[config.mk]
export PLATFORM = ihp-sg13g2
export DESIGN_NAME = fb_rd_sched_flat
export DESIGN_NICKNAME = d
export VERILOG_FILES = /design/src/rtl/fb_rd_sched_if.sv /design/src/rtl/fb_rd_sched.sv /design/src/flat_wrapper.sv
export SDC_FILE = /design/constraint.sdc
export NUM_CORES = 1
export LEC_CHECK = 0
export BUFFER_PORTS_ARGS = -buffer_cell sg13g2_buf_2
export CORE_MARGIN = 18
export CORE_UTILIZATION = 52
export CTS_CLUSTER_DIAMETER = 100
export CTS_CLUSTER_SIZE = 5
export DETAILED_ROUTE_END_ITERATION = 10
export PLACE_DENSITY = 0.78
export RECOVER_POWER = 100
export SLEW_MARGIN = 20
export SYNTH_ARGS = -nofsm -noshare
export SYNTH_HDL_FRONTEND = slang
export SYNTH_SLANG_ARGS = --single-unit
export TNS_END_PERCENT = 100
[constraint.sdc]
create_clock -name clk_100m -period 1.51 [get_ports clk_100m]
set_input_delay 0.0755 -clock clk_100m [delete_from_list [all_inputs] [get_ports clk_100m]]
set_output_delay 0.0755 -clock clk_100m [all_outputs]
set_load 0.05 [all_outputs]
[src/rtl/fb_rd_sched_if.sv]
// Read-request bus between the frame-buffer read scheduler and the SDRAM controller / TFT read FIFO.
interface fb_rd_sched_if;
  logic        rd_req;
  logic [23:0] rd_addr;
  logic [9:0]  rd_len;
  logic        rd_ack;
  logic        rd_end;
  logic [10:0] rd_fifo_num;
  logic        fifo_flush;

  modport master (
    output rd_req, rd_addr, rd_len, fifo_flush,
    input  rd_ack, rd_end, rd_fifo_num
  );

  modport slave (
    input  rd_req, rd_addr, rd_len, fifo_flush,
    output rd_ack, rd_end, rd_fifo_num
  );
endinterface

[src/rtl/fb_rd_sched.sv]
// Read-side frame-buffer scheduler: keeps the TFT read FIFO fed with burst reads from the most
// recently completed camera bank, flushing at every display frame start and counting underruns.
module fb_rd_sched #(
  parameter logic [23:0] BASE_ADDR   = 24'h000000,
  parameter logic [23:0] BANK_SIZE   = 24'h080000,
  parameter logic [23:0] FRAME_WORDS = 24'd307200,
  parameter logic [9:0]  BURST_LEN   = 10'd256,
  parameter logic [10:0] FIFO_DEPTH  = 11'd1024,
  parameter logic [3:0]  FLUSH_CYC   = 4'd4
) (
  input  logic          clk_100m,
  input  logic          sys_rst,
  input  logic          frame_start,
  input  logic          wr_frame_done,
  input  logic          wr_bank,
  fb_rd_sched_if.master rd_bus,
  output logic          frame_active,
  output logic [7:0]    underrun_cnt
);

  typedef enum logic [2:0] {StIdle, StFlush, StWait, StReq, StBurst, StDone} state_e;

  localparam logic [10:0] FillLimit = FIFO_DEPTH - {1'b0, BURST_LEN};

  state_e      state_q;
  logic        have_frame_q;
  logic        latest_bank_q;
  logic        rd_bank_q;
  logic        pending_q;
  logic [23:0] offset_q;
  logic [3:0]  flush_cnt_q;
  logic        rd_req_q;
  logic [23:0] rd_addr_q;
  logic [9:0]  rd_len_q;
  logic        fifo_flush_q;

  logic [23:0] remain;
  logic [9:0]  next_len;
  logic [23:0] next_addr;
  logic        enter_flush;

  always_comb begin
    remain    = FRAME_WORDS - offset_q;
    next_len  = (remain < {14'd0, BURST_LEN}) ? remain[9:0] : BURST_LEN;
    next_addr = BASE_ADDR + (rd_bank_q ? BANK_SIZE : 24'd0) + offset_q;
  end

  // A restart requested during REQ/BURST is deferred until the in-flight burst has landed.
  always_comb begin
    enter_flush = 1'b0;
    case (state_q)
      StIdle:                  enter_flush = frame_start && (have_frame_q || wr_frame_done);
      StFlush, StWait, StDone: enter_flush = frame_start;
      StBurst:                 enter_flush = rd_bus.rd_end && (pending_q || frame_start);
      default:                 enter_flush = 1'b0;
    endcase
  end

  always_ff @(posedge clk_100m) begin
    if (sys_rst) begin
      state_q       <= StIdle;
      have_frame_q  <= 1'b0;
      latest_bank_q <= 1'b0;
      rd_bank_q     <= 1'b0;
      pending_q     <= 1'b0;
      offset_q      <= 24'd0;
      flush_cnt_q   <= 4'd0;
      rd_req_q      <= 1'b0;
      rd_addr_q     <= BASE_ADDR;
      rd_len_q      <= 10'd0;
      fifo_flush_q  <= 1'b0;
      frame_active  <= 1'b0;
      underrun_cnt  <= 8'd0;
    end else begin
      if (wr_frame_done) begin
        latest_bank_q <= wr_bank;
        have_frame_q  <= 1'b1;
      end
      if (frame_start) begin
        rd_bank_q <= wr_frame_done ? wr_bank : latest_bank_q;
        if (frame_active && (underrun_cnt != 8'hff)) begin
          underrun_cnt <= underrun_cnt + 8'd1;
        end
      end

      if (enter_flush) begin
        state_q      <= StFlush;
        fifo_flush_q <= 1'b1;
        flush_cnt_q  <= 4'd0;
        offset_q     <= 24'd0;
        frame_active <= 1'b1;
        pending_q    <= 1'b0;
      end else begin
        case (state_q)
          StFlush: begin
            if (flush_cnt_q == FLUSH_CYC - 4'd1) begin
              fifo_flush_q <= 1'b0;
              state_q      <= StWait;
            end else begin
              flush_cnt_q <= flush_cnt_q + 4'd1;
            end
          end
          StWait: begin
            if (rd_bus.rd_fifo_num <= FillLimit) begin
              rd_addr_q <= next_addr;
              rd_len_q  <= next_len;
              rd_req_q  <= 1'b1;
              state_q   <= StReq;
            end
          end
          StReq: begin
            if (frame_start) pending_q <= 1'b1;
            if (rd_bus.rd_ack) begin
              rd_req_q <= 1'b0;
              offset_q <= offset_q + {14'd0, rd_len_q};
              state_q  <= StBurst;
            end
          end
          StBurst: begin
            if (frame_start) pending_q <= 1'b1;
            if (rd_bus.rd_end) begin
              if (offset_q == FRAME_WORDS) begin
                frame_active <= 1'b0;
                state_q      <= StDone;
              end else begin
                state_q <= StWait;
              end
            end
          end
          default: ;
        endcase
      end
    end
  end

  assign rd_bus.rd_req     = rd_req_q;
  assign rd_bus.rd_addr    = rd_addr_q;
  assign rd_bus.rd_len     = rd_len_q;
  assign rd_bus.fifo_flush = fifo_flush_q;

endmodule

[src/flat_wrapper.sv]
// flat-port wrapper written by rule: the top's interface ports become plain ports
module fb_rd_sched_flat 
#(
  parameter logic [23:0] BASE_ADDR   = 24'h000000,
  parameter logic [23:0] BANK_SIZE   = 24'h080000,
  parameter logic [23:0] FRAME_WORDS = 24'd307200,
  parameter logic [9:0]  BURST_LEN   = 10'd256,
  parameter logic [10:0] FIFO_DEPTH  = 11'd1024,
  parameter logic [3:0]  FLUSH_CYC   = 4'd4
)
  (clk_100m, sys_rst, frame_start, wr_frame_done, wr_bank, frame_active, underrun_cnt, rd_bus_rd_req, rd_bus_rd_addr, rd_bus_rd_len, rd_bus_fifo_flush, rd_bus_rd_ack, rd_bus_rd_end, rd_bus_rd_fifo_num);
  fb_rd_sched_if rd_bus_i ();
  input  logic clk_100m;
  input  logic sys_rst;
  input  logic frame_start;
  input  logic wr_frame_done;
  input  logic wr_bank;
  output logic frame_active;
  output logic [7:0] underrun_cnt;
  output wire logic [$bits(rd_bus_i.rd_req)-1:0] rd_bus_rd_req;
  output wire logic [$bits(rd_bus_i.rd_addr)-1:0] rd_bus_rd_addr;
  output wire logic [$bits(rd_bus_i.rd_len)-1:0] rd_bus_rd_len;
  output wire logic [$bits(rd_bus_i.fifo_flush)-1:0] rd_bus_fifo_flush;
  input wire logic [$bits(rd_bus_i.rd_ack)-1:0] rd_bus_rd_ack;
  input wire logic [$bits(rd_bus_i.rd_end)-1:0] rd_bus_rd_end;
  input wire logic [$bits(rd_bus_i.rd_fifo_num)-1:0] rd_bus_rd_fifo_num;
  assign rd_bus_rd_req = rd_bus_i.rd_req;
  assign rd_bus_rd_addr = rd_bus_i.rd_addr;
  assign rd_bus_rd_len = rd_bus_i.rd_len;
  assign rd_bus_fifo_flush = rd_bus_i.fifo_flush;
  assign rd_bus_i.rd_ack = rd_bus_rd_ack;
  assign rd_bus_i.rd_end = rd_bus_rd_end;
  assign rd_bus_i.rd_fifo_num = rd_bus_rd_fifo_num;
  fb_rd_sched #(.BASE_ADDR(BASE_ADDR), .BANK_SIZE(BANK_SIZE), .FRAME_WORDS(FRAME_WORDS), .BURST_LEN(BURST_LEN), .FIFO_DEPTH(FIFO_DEPTH), .FLUSH_CYC(FLUSH_CYC)) u_core (.clk_100m(clk_100m), .sys_rst(sys_rst), .frame_start(frame_start), .wr_frame_done(wr_frame_done), .wr_bank(wr_bank), .rd_bus(rd_bus_i), .frame_active(frame_active), .underrun_cnt(underrun_cnt));
endmodule
==> flow_metrics.py, run 1 <==
metrics = {
    "synthesis": {
        "ys_seq_area_share_pct": 48.3,
        "syn_area_um2": 8010,
        "synth.avg_cell_area_um2": 15.3,
        "synth_cells": 523,
        "synth_top_cell_area_share_pct": 48.3,
        "synth_area_leaders": "dfrbpq_1, nor2_1, nand2_1",
        "yosysTopAreaCell": "dfrbpq_1",
        "synth.distinct_cells": 34,
        "synth_seq_cells": 79,
        "synth_warnings": 1,
    },
    "drt": {
        "routedWlPerCell_um": 21.3,
        "routed-wl-metal4_um": 444,
        "ant_nets": 0,
        "drt_iter0_markers": 186,
        "viasPerCell": 5.41,
        "metal3_length_mm": 6.45,
        "wirelength_mm": 15.5,
        "vias": 3922,
        "drt-pass1-iter-count": 4,
        "drcViolationCount": 0,
        "drt-metal2-wl_mm": 8.54,
    },
    "grt": {
        "gr-usage-metal4_pct": 0.160,
        "grt_overflow": 0,
        "grt_max_degree": 17,
        "top_usage_layer": "Metal2",
        "grt_pass1_wl_mm": 24.5,
        "grtUsagemetal2_pct": 22.0,
        "grt_pass1_vias": 3957,
        "antenna_found_initial": 0,
        "grt_usage_pct": 8.22,
        "grt_use_metal3_pct": 12.0,
    },
    "clock_network": {
        "cts-root-buf": "buf_4",
        "htreeDepth": 4,
        "clock_latency_ps": 330,
        "path_clk_slew_ps": 40,
        "clkSinkCount": 79,
        "clockBufferDepth": 2,
        "numCtsBuffers": 17,
        "cts_tree": "built",
    },
    "sta": {
        "setup_viol": 7,
        "rsz0062_at_grt": "true",
        "fin_crit_sh_pct": 102,
        "worst_pin_slew_ps": 311,
        "finalCriticalPeriod_ps": 1540,
        "drv_fanout": 1,
        "hold_viol": 0,
        "finalMaxSlewViolations": 0,
        "setup_ws_ps": -32.0,
        "relSlewSlack_pct": 87.6,
        "max_clock_freq_mhz": 649,
        "clock_skew_ps": 4.23,
        "final.setup.tns_ps": -125,
    },
    "setup_path": {
        "cp_num_cells": 10,
        "cp.required_ps": 1720,
        "cp.arrival_ps": 1750,
        "path_cells": "a22oi_1 -> nor2_2 -> a221oi_1 -> a21oi_2 -> a221oi_1 -> buf_4 -> buf_8 -> nor3_2 -> xnor2_1 -> nor2_1",
        "path_buf_inv": 2,
        "r2r_setup_slack_ps": -30,
        "rr_worst_depth": 10,
        "critPathTopFamily": "compound AO/OA/AOI/OAI gates",
        "worstPathMaxFanout": 6,
        "timing.rr.end": "u_core.offset_q[14]$_SDFFE_PP0P_",
        "path_class": "reg -> reg",
        "startpoint": "u_core.offset_q[1]$_SDFFE_PP0P_",
        "cp-end-kind": "flip-flop",
        "cpMostUsedCell": "a221oi_1",
        "start_kind": "flip-flop",
        "crit_path_top_delay_cell": "dfrbpq_2",
        "r2r-start": "u_core.offset_q[1]$_SDFFE_PP0P_",
        "cpPeakStageDelay_ps": 210,
        "critical_path.endpoint": "u_core.offset_q[14]$_SDFFE_PP0P_",
    },
    "placement": {
        "gp_congestion": 0.489,
        "io_buffers": 61,
        "place_ws_ps": -87.3,
        "dpl-instance-area_um2": 9240,
        "hpwl_mm": 11.7,
        "placed_cells": 674,
    },
    "status": {
        "status": "finished with violations",
        "violations": "max-fanout violations, negative setup slack",
    },
    "power": {
        "vdd_drop_max_uv": 6230,
        "p_seq_share_pct": 63.7,
        "leakagePower_nw": 352,
        "power.net_switching_mw": 0.680,
        "p_total_mw": 4.49,
        "clockPowerShare_pct": 32.8,
        "switching_share_pct": 15.2,
        "internal-power_mw": 3.81,
        "combinationalPowerShare_pct": 3.4,
        "pwr_density_cell_nw_per_um2": 448,
    },
    "finish": {
        "final_area_um2": 10000,
        "final_common_cell": "buf_1",
        "drive_gt1_share_pct": 12.1,
        "area_delta_synth_final_pct": 25.2,
        "fillerInstances": 780,
        "instances_no_fill": 725,
        "final_cell_mix": "buf_1, tiehi, nor2_1, dfrbpq_1, nand2_1",
        "fin_nets": 730,
        "num_antenna_cells": 0,
    },
    "floorplan": {
        "dieArea_um2": 25600,
        "initial_core_util_pct": 53.5,
        "ioPinCount": 63,
        "coreArea_um2": 15000,
        "tap_cells": 0,
        "rows": 32,
        "die_y_um": 160,
        "die_x_um": 160,
    },
    "hold_path": {
        "hp-class": "in -> reg",
    },
    "flow_run": {
        "maxCapViolations": 0,
    },
}
layout make-up:
class	count	area (um^2)	share of cell area, %
Timing Repair Buffer	138	1180	11.8
Multi-Input combinational cell	381	3790	37.8
Inverter	15	81.6	0.814
Sequential cell	79	3890	38.8
Clock buffer	31	494	4.92
Clock inverter	1	5.44	0.0543
Tie cell	80	581	5.79
synthesized netlist by cell type (all sizes together):
| cell | n |
|---|---|
| a21o | 1 |
| a21oi | 42 |
| a221oi | 4 |
| a22oi | 12 |
| and2 | 4 |
| and3 | 10 |
| and4 | 2 |
| buf | 46 |
| dfrbpq | 79 |
| inv | 15 |
| mux2 | 6 |
| nand2 | 67 |
| nand2b | 6 |
| nand3 | 17 |
| nand3b | 4 |
| nand4 | 7 |
| nor2 | 83 |
| nor2b | 11 |
| nor3 | 30 |
| nor4 | 10 |
| o21ai | 15 |
| or2 | 3 |
| or4 | 4 |
| tiehi | 1 |
| tielo | 1 |
| xnor2 | 31 |
| xor2 | 12 |
state kept, by name, summed over array words and instances (netlist names), 3 cells and up:
register / count
u_core.underrun_cnt: 8
u_core.offset_q: 24
u_core.state_q: 3
u_core.flush_cnt_q: 4
u_core.rd_bus.rd_addr: 24
u_core.rd_bus.rd_len: 9
worst min-delay path: cells and delay by family:
family / cells / cell delay [ps]
XOR/XNOR: 1 / 70
buffers and inverters: 1 / 70
AND/OR/NAND/NOR: 4 / 240
metrics by stage:
stage          hold slack (ps)  utilization (%)
3_3_place_gp               230             61.7
2_1_floorplan              183                -
3_5_place_dp               229             61.7
6_report                   165             66.9
5_1_grt                    152             66.9
4_1_cts                   10.8             65.6
power by group through the flow:
| stage | registers, mW | logic (mW) | clock network (mW) |
|---|---|---|---|
| final | 2.86 | 0.154 | 1.47 |
| after global routing | 2.86 | 0.171 | 1.59 |
| after CTS | 2.86 | 0.149 | 1.50 |
| after detailed placement | 2.89 | 0.142 | 0 |
| after global placement | 2.89 | 0.140 | 0 |
| after floorplan | 2.90 | 0.0796 | 0 |
kinds of logic (layout without fill, tap and decap cells):
kind of cell / count (synthesis) / count (layout) / synth area share [%]
AO/OA/AOI/OAI: 74 / 74 / 9.04
XOR/XNOR: 43 / 43 / 7.80
buffers and inverters: 61 / 185 / 5.89
flip-flops: 79 / 79 / 48.3
multiplexers: 6 / 6 / 1.36
other: 2 / 80 / 0.181
AND/OR/NAND/NOR: 258 / 258 / 27.4
routing by layer:
metal   up-vias  part of all wire (%)
Metal1     2115                     -
Metal5        -                  0.21
Metal3       60                    42
Metal2     1744                    55
Metal4        3                   2.9
how the worst min path moves through the flow:
| stage | cells after the start | slack [ps] | from | endpoint |
|---|---|---|---|---|
| finish | 6 | 160 | rd_bus_rd_ack | u_core.offset_q[22]$_SDFFE_PP0P_ |
| global placement | 2 | 230 | sys_rst | u_core.state_q[0]$_SDFFE_PP0P_ |
| floorplan | 2 | 180 | wr_frame_done | u_core.have_frame_q$_SDFFE_PP0P_ |
| detailed placement | 2 | 230 | sys_rst | u_core.state_q[0]$_SDFFE_PP0P_ |
| global route | 5 | 150 | rd_bus_rd_fifo_num[10] | u_core.rd_bus.rd_len[8]$_SDFFE_PP0P_ |
| CTS | 3 | 10 | wr_bank | u_core.latest_bank_q$_SDFF_PP0_ |
timing repair:
action	in CTS	in global routing
hold buffers	4	1
pin swaps	2	31
setup buffers	2	12
setup endpoints to repair	9	57
resized for setup	3	32
cloned	0	0
endpoints found under the hold margin	8	1
Note: power is estimated with default switching activity, not from simulation.
==> run 2, diff against run 1 <==
--- a/config.mk
+++ b/config.mk
@@ -6,12 +6,13 @@
 export NUM_CORES = 1
 export LEC_CHECK = 0
 export BUFFER_PORTS_ARGS = -buffer_cell sg13g2_buf_2
+export CORE_ASPECT_RATIO = 0.5
 export CORE_MARGIN = 18
-export CORE_UTILIZATION = 52
+export CORE_UTILIZATION = 40
+export CTS_BUF_LIST = sg13g2_buf_8
 export CTS_CLUSTER_DIAMETER = 100
 export CTS_CLUSTER_SIZE = 5
 export DETAILED_ROUTE_END_ITERATION = 10
-export PLACE_DENSITY = 0.78
 export RECOVER_POWER = 100
 export SLEW_MARGIN = 20
 export SYNTH_ARGS = -nofsm -noshare
==> run 2 against run 1 <==
The run still ends with max-fanout violations, negative setup slack unresolved. Clock-buffer cell count down 14. Total power is 0.61% lower. Combinational power down 8%. First-iteration DRC count grew 29%. Non-clock buffer count increased by 7. Hold slack got worse by 130 ps. Register-to-register slack about the same. Die area grew 25%. Wire length grew 2.4%. Critical path type unchanged. Largest power group unchanged.
==> flow_metrics.py, run 2 (synthesis results as in run 1) <==
metrics = {
    "sta": {
        "finalMaxSlewViolations": 0,
        "hold_viol": 0,
        "worst_pin_slew_ps": 245,
        "max_clock_freq_mhz": 645,
        "rsz0062_at_grt": "true",
        "clock_skew_ps": 4.75,
        "relSlewSlack_pct": 90.2,
        "drv_fanout": 1,
        "finalCriticalPeriod_ps": 1550,
        "setup_ws_ps": -39.5,
        "fin_crit_sh_pct": 103,
        "setup_viol": 2,
    },
    "hold_path": {
        "min_path_cells": 3,
        "hp-start": "wr_frame_done",
        "hp-class": "in -> reg",
        "hold_end": "u_core.have_frame_q$_SDFFE_PP0P_",
    },
    "drt": {
        "drt_iter0_markers": 240,
        "drcViolationCount": 0,
        "highest_layer": "Metal4",
        "wirelength_mm": 15.8,
        "routed-wl-metal4_um": 246,
        "vias": 3899,
        "drt-pass1-iter-count": 4,
        "routedWlPerCell_um": 21.6,
        "ant_nets": 0,
        "drt-metal2-wl_mm": 8.68,
        "viasPerCell": 5.33,
        "metal3_length_mm": 6.90,
    },
    "setup_path": {
        "start_kind": "flip-flop",
        "cp-end-kind": "flip-flop",
        "timing.rr.end": "u_core.offset_q[18]$_SDFFE_PP0P_",
        "path_cells": "a22oi_1 -> buf_1 -> o21ai_1 -> a21oi_1 -> o21ai_1 -> a221oi_1 -> buf_4 -> nor3_2 -> and3_2 -> mux2_1",
        "r2r-start": "u_core.offset_q[1]$_SDFFE_PP0P_",
        "r2r_setup_slack_ps": -40,
        "crit_path_top_delay_cell": "dfrbpq_2",
        "cpMostUsedCell": "o21ai_1",
        "critPathTopFamily": "compound AO/OA/AOI/OAI gates",
        "worstPathMaxFanout": 6,
        "rr_worst_depth": 10,
        "cpPeakStageDelay_ps": 210,
        "path_buf_inv": 2,
        "cp.arrival_ps": 1660,
        "path_class": "reg -> reg",
        "cp.required_ps": 1620,
    },
    "clock_network": {
        "clkSinkCount": 79,
        "cts_tree": "built",
        "clock_latency_ps": 230,
        "path_clk_slew_ps": 30,
        "htreeDepth": 4,
        "cts_hold_buf": 0,
        "clockBufferDepth": 2,
        "cts-root-buf": "buf_8",
        "numCtsBuffers": 17,
    },
    "floorplan": {
        "rows": 26,
        "coreArea_um2": 19600,
        "die_x_um": 236,
        "die_y_um": 136,
        "dieArea_um2": 32100,
        "initial_core_util_pct": 40.8,
        "ioPinCount": 63,
        "tap_cells": 0,
    },
    "status": {
        "violations": "max-fanout violations, negative setup slack",
        "status": "finished with violations",
    },
    "finish": {
        "final_common_cell": "buf_1",
        "multi_input_area_um2": 3740,
        "area_delta_synth_final_pct": 24.2,
        "num_antenna_cells": 0,
        "regArea_um2": 3890,
        "fin_nets": 737,
        "final_core_util_pct": 50.7,
        "fillerInstances": 1192,
        "drive_gt1_share_pct": 11.7,
        "final_cell_mix": "buf_1, tiehi, nor2_1, dfrbpq_1, nand2_1",
    },
    "power": {
        "leakagePower_nw": 636,
        "p_total_mw": 4.46,
        "vdd_drop_max_uv": 7560,
        "pwr_density_cell_nw_per_um2": 448,
    },
    "grt": {
        "antenna_found_initial": 0,
        "grt_overflow": 0,
        "grt_pass1_wl_mm": 25.1,
        "grt_usage_pct": 6.71,
        "grt_pass1_vias": 4007,
        "grt_max_degree": 17,
    },
    "placement": {
        "place_ws_ps": -59.0,
        "io_buffers": 61,
        "gp_congestion": 0.453,
        "hpwl_mm": 12.3,
    },
    "flow_run": {
        "maxCapViolations": 0,
    },
}
[run 2: cell count changes in the layout (fill, tap and decap cells not counted), sizes merged]
cell / previous run / this run
dlygate4sd3: 5 / 0
buf: 164 / 162
inv: 16 / 30
[run 2: how the worst max path moves through the flow]
| stage | startpoint | to | slack (ps) | cells after the start |
|---|---|---|---|---|
| floorplan | u_core.rd_bus.rd_len[5]$_SDFFE_PP0P_ | u_core.offset_q[18]$_SDFFE_PP0P_ | -50 | 9 |
| global placement | u_core.offset_q[1]$_SDFFE_PP0P_ | u_core.offset_q[18]$_SDFFE_PP0P_ | -30 | 10 |
| detailed placement | u_core.offset_q[1]$_SDFFE_PP0P_ | u_core.offset_q[18]$_SDFFE_PP0P_ | -60 | 10 |
| CTS | u_core.offset_q[1]$_SDFFE_PP0P_ | u_core.offset_q[20]$_SDFFE_PP0P_ | 10 | 11 |
| global route | u_core.offset_q[1]$_SDFFE_PP0P_ | u_core.offset_q[20]$_SDFFE_PP0P_ | -110 | 11 |
| finish | u_core.offset_q[1]$_SDFFE_PP0P_ | u_core.offset_q[18]$_SDFFE_PP0P_ | -40 | 10 |
[run 2: cell type report]
class,count,area share [%]
flip-flops and latches,79,39.1
multi-input cells,381,37.6
repair buffers,145,11.7
tie cells,80,5.84
clock buffers,17,4.03
clock inverters,15,0.821
inverters,15,0.821
[run 2: routing by layer]
metal,global-route usage [%],vias to the layer above
Metal1,-,2137
Metal2,16.8,1715
Metal3,10.8,47
Metal4,0,0
Metal5,0,-
[run 2: worst min-delay path, delay by kind of cell]
kind,cells,cell delay [ps]
buf+inv,1,70
simple gates,2,80
[run 2: stage by stage]
| stage | hold WS (ps) | instance area (um^2) | instances | setup TNS (ps) |
|---|---|---|---|---|
| final | 36.6 | 9940 | 732 | -44.3 |
| after global routing | 30.8 | 9940 | 732 | -1020 |
| after CTS | 23.7 | 9850 | 726 | 0 |
| after detailed placement | 274 | 9360 | 693 | -67.6 |
| after global placement | 271 | 9360 | 693 | -51.9 |
| after floorplan | 183 | 8590 | 601 | -57.7 |
[run 2: timing repair]
action | 4_1_cts | 5_1_grt
cloned | 0 | 0
gates resized for setup | 2 | 29
setup buffers | 1 | 6
pin swaps | 3 | 7
hold endpoints to repair | 0 | 0
endpoints found under the setup margin | 4 | 56
[run 2: power by group]
part           total [mW]  internal [mW]  switching (mW)
sequential           2.86           2.85          0.0102
combinational       0.141         0.0429          0.0979
clock                1.46          0.849           0.606
==> run 3, diff against run 2 <==
--- a/config.mk
+++ b/config.mk
@@ -5,7 +5,7 @@
 export SDC_FILE = /design/constraint.sdc
 export NUM_CORES = 1
 export LEC_CHECK = 0
-export BUFFER_PORTS_ARGS = -buffer_cell sg13g2_buf_2
+export ABC_AREA = 0
 export CORE_ASPECT_RATIO = 0.5
 export CORE_MARGIN = 18
 export CORE_UTILIZATION = 40
@@ -13,7 +13,8 @@
 export CTS_CLUSTER_DIAMETER = 100
 export CTS_CLUSTER_SIZE = 5
 export DETAILED_ROUTE_END_ITERATION = 10
-export RECOVER_POWER = 100
+export DONT_BUFFER_PORTS = 1
+export RECOVER_POWER = 25
 export SLEW_MARGIN = 20
 export SYNTH_ARGS = -nofsm -noshare
 export SYNTH_HDL_FRONTEND = slang
==> run 3 against run 2 <==
The flow still finishes with violations (max-fanout violations, negative setup slack). Maximum frequency is 0.60% lower. Hold slack lost 11 ps. Non-clock buffer count shrank 37. Wire length increased by 0.46%. Sequential share of layout area rose by 0.95 points. Highest routed layer unchanged.
==> flow_metrics.py, run 3 (synthesis results as in run 1) <==
metrics = {
    "finish": {
        "drive_gt1_share_pct": 10.1,
        "final_cell_mix": "nor2_1, tiehi, buf_1, dfrbpq_1, nand2_1",
        "fillerInstances": 1178,
        "fin_nets": 700,
        "num_antenna_cells": 0,
        "final_core_util_pct": 49.5,
        "area_delta_synth_final_pct": 21.3,
    },
    "sta": {
        "max_clock_freq_mhz": 641,
        "fin_crit_sh_pct": 103,
        "rsz0062_at_grt": "true",
        "setup_viol": 15,
        "drv_fanout": 1,
        "finalCriticalPeriod_ps": 1560,
        "final.setup.tns_ps": -324,
        "clock_skew_ps": 5.02,
        "worst_pin_slew_ps": 317,
        "hold_viol": 0,
        "setup_ws_ps": -48.9,
        "hold_slack_ps": 25.7,
        "relSlewSlack_pct": 87.4,
        "finalMaxSlewViolations": 0,
    },
    "status": {
        "violations": "max-fanout violations, negative setup slack",
        "status": "finished with violations",
    },
    "power": {
        "p_total_mw": 4.45,
        "pwr_density_cell_nw_per_um2": 458,
        "leakagePower_nw": 652,
        "p_seq_share_pct": 64.4,
        "clockPowerShare_pct": 32.6,
        "switching_share_pct": 15.9,
        "combinationalPowerShare_pct": 3.0,
        "internal-power_mw": 3.74,
        "power.net_switching_mw": 0.707,
        "vdd_drop_max_uv": 4130,
    },
    "setup_path": {
        "start_kind": "flip-flop",
        "cp-end-kind": "flip-flop",
        "path_class": "reg -> reg",
        "cp.arrival_ps": 1680,
        "cp.required_ps": 1630,
        "timing.rr.end": "u_core.offset_q[22]$_SDFFE_PP0P_",
        "r2r_setup_slack_ps": -50,
        "rr_worst_depth": 11,
        "worstPathMaxFanout": 7,
        "r2r-start": "u_core.offset_q[1]$_SDFFE_PP0P_",
    },
    "hold_path": {
        "hp-class": "in -> reg",
        "hp-start": "rd_bus_rd_end",
        "hold_end": "u_core.frame_active$_SDFFE_PP0P_",
        "min_path_cells": 3,
    },
    "grt": {
        "grt_pass1_wl_mm": 24.4,
        "antenna_found_initial": 0,
        "grt_pass1_vias": 3852,
        "grt_max_degree": 47,
        "grt_usage_pct": 6.62,
        "grt_overflow": 0,
    },
    "clock_network": {
        "path_clk_slew_ps": 30,
        "clkSinkCount": 79,
        "htreeDepth": 4,
        "clockBufferDepth": 2,
        "cts-root-buf": "buf_8",
        "clock_latency_ps": 230,
        "numCtsBuffers": 17,
        "cts_tree": "built",
    },
    "floorplan": {
        "die_y_um": 136,
        "tap_cells": 0,
        "initial_core_util_pct": 40.8,
        "ioPinCount": 63,
        "rows": 26,
        "coreArea_um2": 19600,
        "die_x_um": 236,
        "dieArea_um2": 32100,
    },
    "placement": {
        "hpwl_mm": 11.5,
        "io_buffers": 0,
        "gp_congestion": 0.452,
    },
    "drt": {
        "vias": 3757,
        "ant_nets": 0,
        "drcViolationCount": 0,
        "drt_iter0_markers": 284,
        "routedWlPerCell_um": 22.9,
        "wirelength_mm": 15.9,
        "viasPerCell": 5.41,
        "drt-pass1-iter-count": 4,
    },
    "flow_run": {
        "maxCapViolations": 0,
    },
}
run 3: cell types whose count changed in the layout (fill, tap and decap cells not counted), sizes merged:
cell / delta
dlygate4sd3: +6
buf: -43
run 3: metal layers:
metal | track usage [%] | wire [um] | share of wire (%) | up-vias
Metal4 | 0 | 155 | 0.97 | 0
Metal2 | 16.7 | 8880 | 56 | 1654
Metal5 | 0 | 0 | 0 | -
Metal3 | 10.5 | 6870 | 43 | 37
Metal1 | - | - | - | 2066
run 3: cell type report:
| type | instances | area, um^2 | area share, % |
|---|---|---|---|
| clock inverter | 15 | 81.6 | 0.841 |
| multi-input combinational | 381 | 3740 | 38.5 |
| sequential | 79 | 3890 | 40.1 |
| tie | 80 | 581 | 5.98 |
| clock buffer | 17 | 401 | 4.13 |
| inverter | 15 | 81.6 | 0.841 |
| timing repair buffer | 108 | 942 | 9.70 |
run 3: stage by stage:
step	cell area, um^2	setup slack, ps	std cells
3_5_place_dp	8860	-76.4	638
3_3_place_gp	8860	-28.7	638
6_report	9710	-48.9	695
2_1_floorplan	8590	-46.2	601
4_1_cts	9460	-17.7	678
5_1_grt	9710	-112	695
run 3: worst max-delay path by stage:
stage / from / slack (ps) / end / cells after the start
finish: u_core.offset_q[1]$_SDFFE_PP0P_ / -50 / u_core.offset_q[22]$_SDFFE_PP0P_ / 11
global route: u_core.offset_q[1]$_SDFFE_PP0P_ / -110 / u_core.offset_q[20]$_SDFFE_PP0P_ / 11
CTS: u_core.offset_q[0]$_SDFFE_PP0P_ / -20 / u_core.offset_q[18]$_SDFFE_PP0P_ / 9
detailed placement: u_core.offset_q[1]$_SDFFE_PP0P_ / -80 / u_core.offset_q[22]$_SDFFE_PP0P_ / 10
global placement: u_core.offset_q[1]$_SDFFE_PP0P_ / -30 / u_core.offset_q[20]$_SDFFE_PP0P_ / 11
floorplan: u_core.rd_bus.rd_len[5]$_SDFFE_PP0P_ / -50 / u_core.offset_q[18]$_SDFFE_PP0P_ / 9
run 3: what timing repair did:
| action | CTS | global route |
|---|---|---|
| gates resized for setup | 3 | 30 |
| pin swaps | 4 | 18 |
| setup buffers | 2 | 9 |
| endpoints found under the hold margin | 49 | 0 |
| setup endpoints to repair | 16 | 49 |
| hold buffers | 6 | 0 |
run 3: critical path: stages (launching register included):
cell,delay [ps]
dfrbpq_2,200
a22oi_1,190
nor2_2,80
a221oi_1,150
buf_2,120
a21oi_2,60
a221oi_1,170
buf_2,150
buf_8,100
nand3b_1,70
xor2_1,100
nor2_1,50
run 3: power by group through the flow:
stage	clock network, mW	logic (mW)	registers (mW)
finish	1.45	0.133	2.86
global route	1.58	0.149	2.86
CTS	1.49	0.124	2.86
detailed placement	0	0.102	2.89
global placement	0	0.100	2.89
floorplan	0	0.0796	2.90
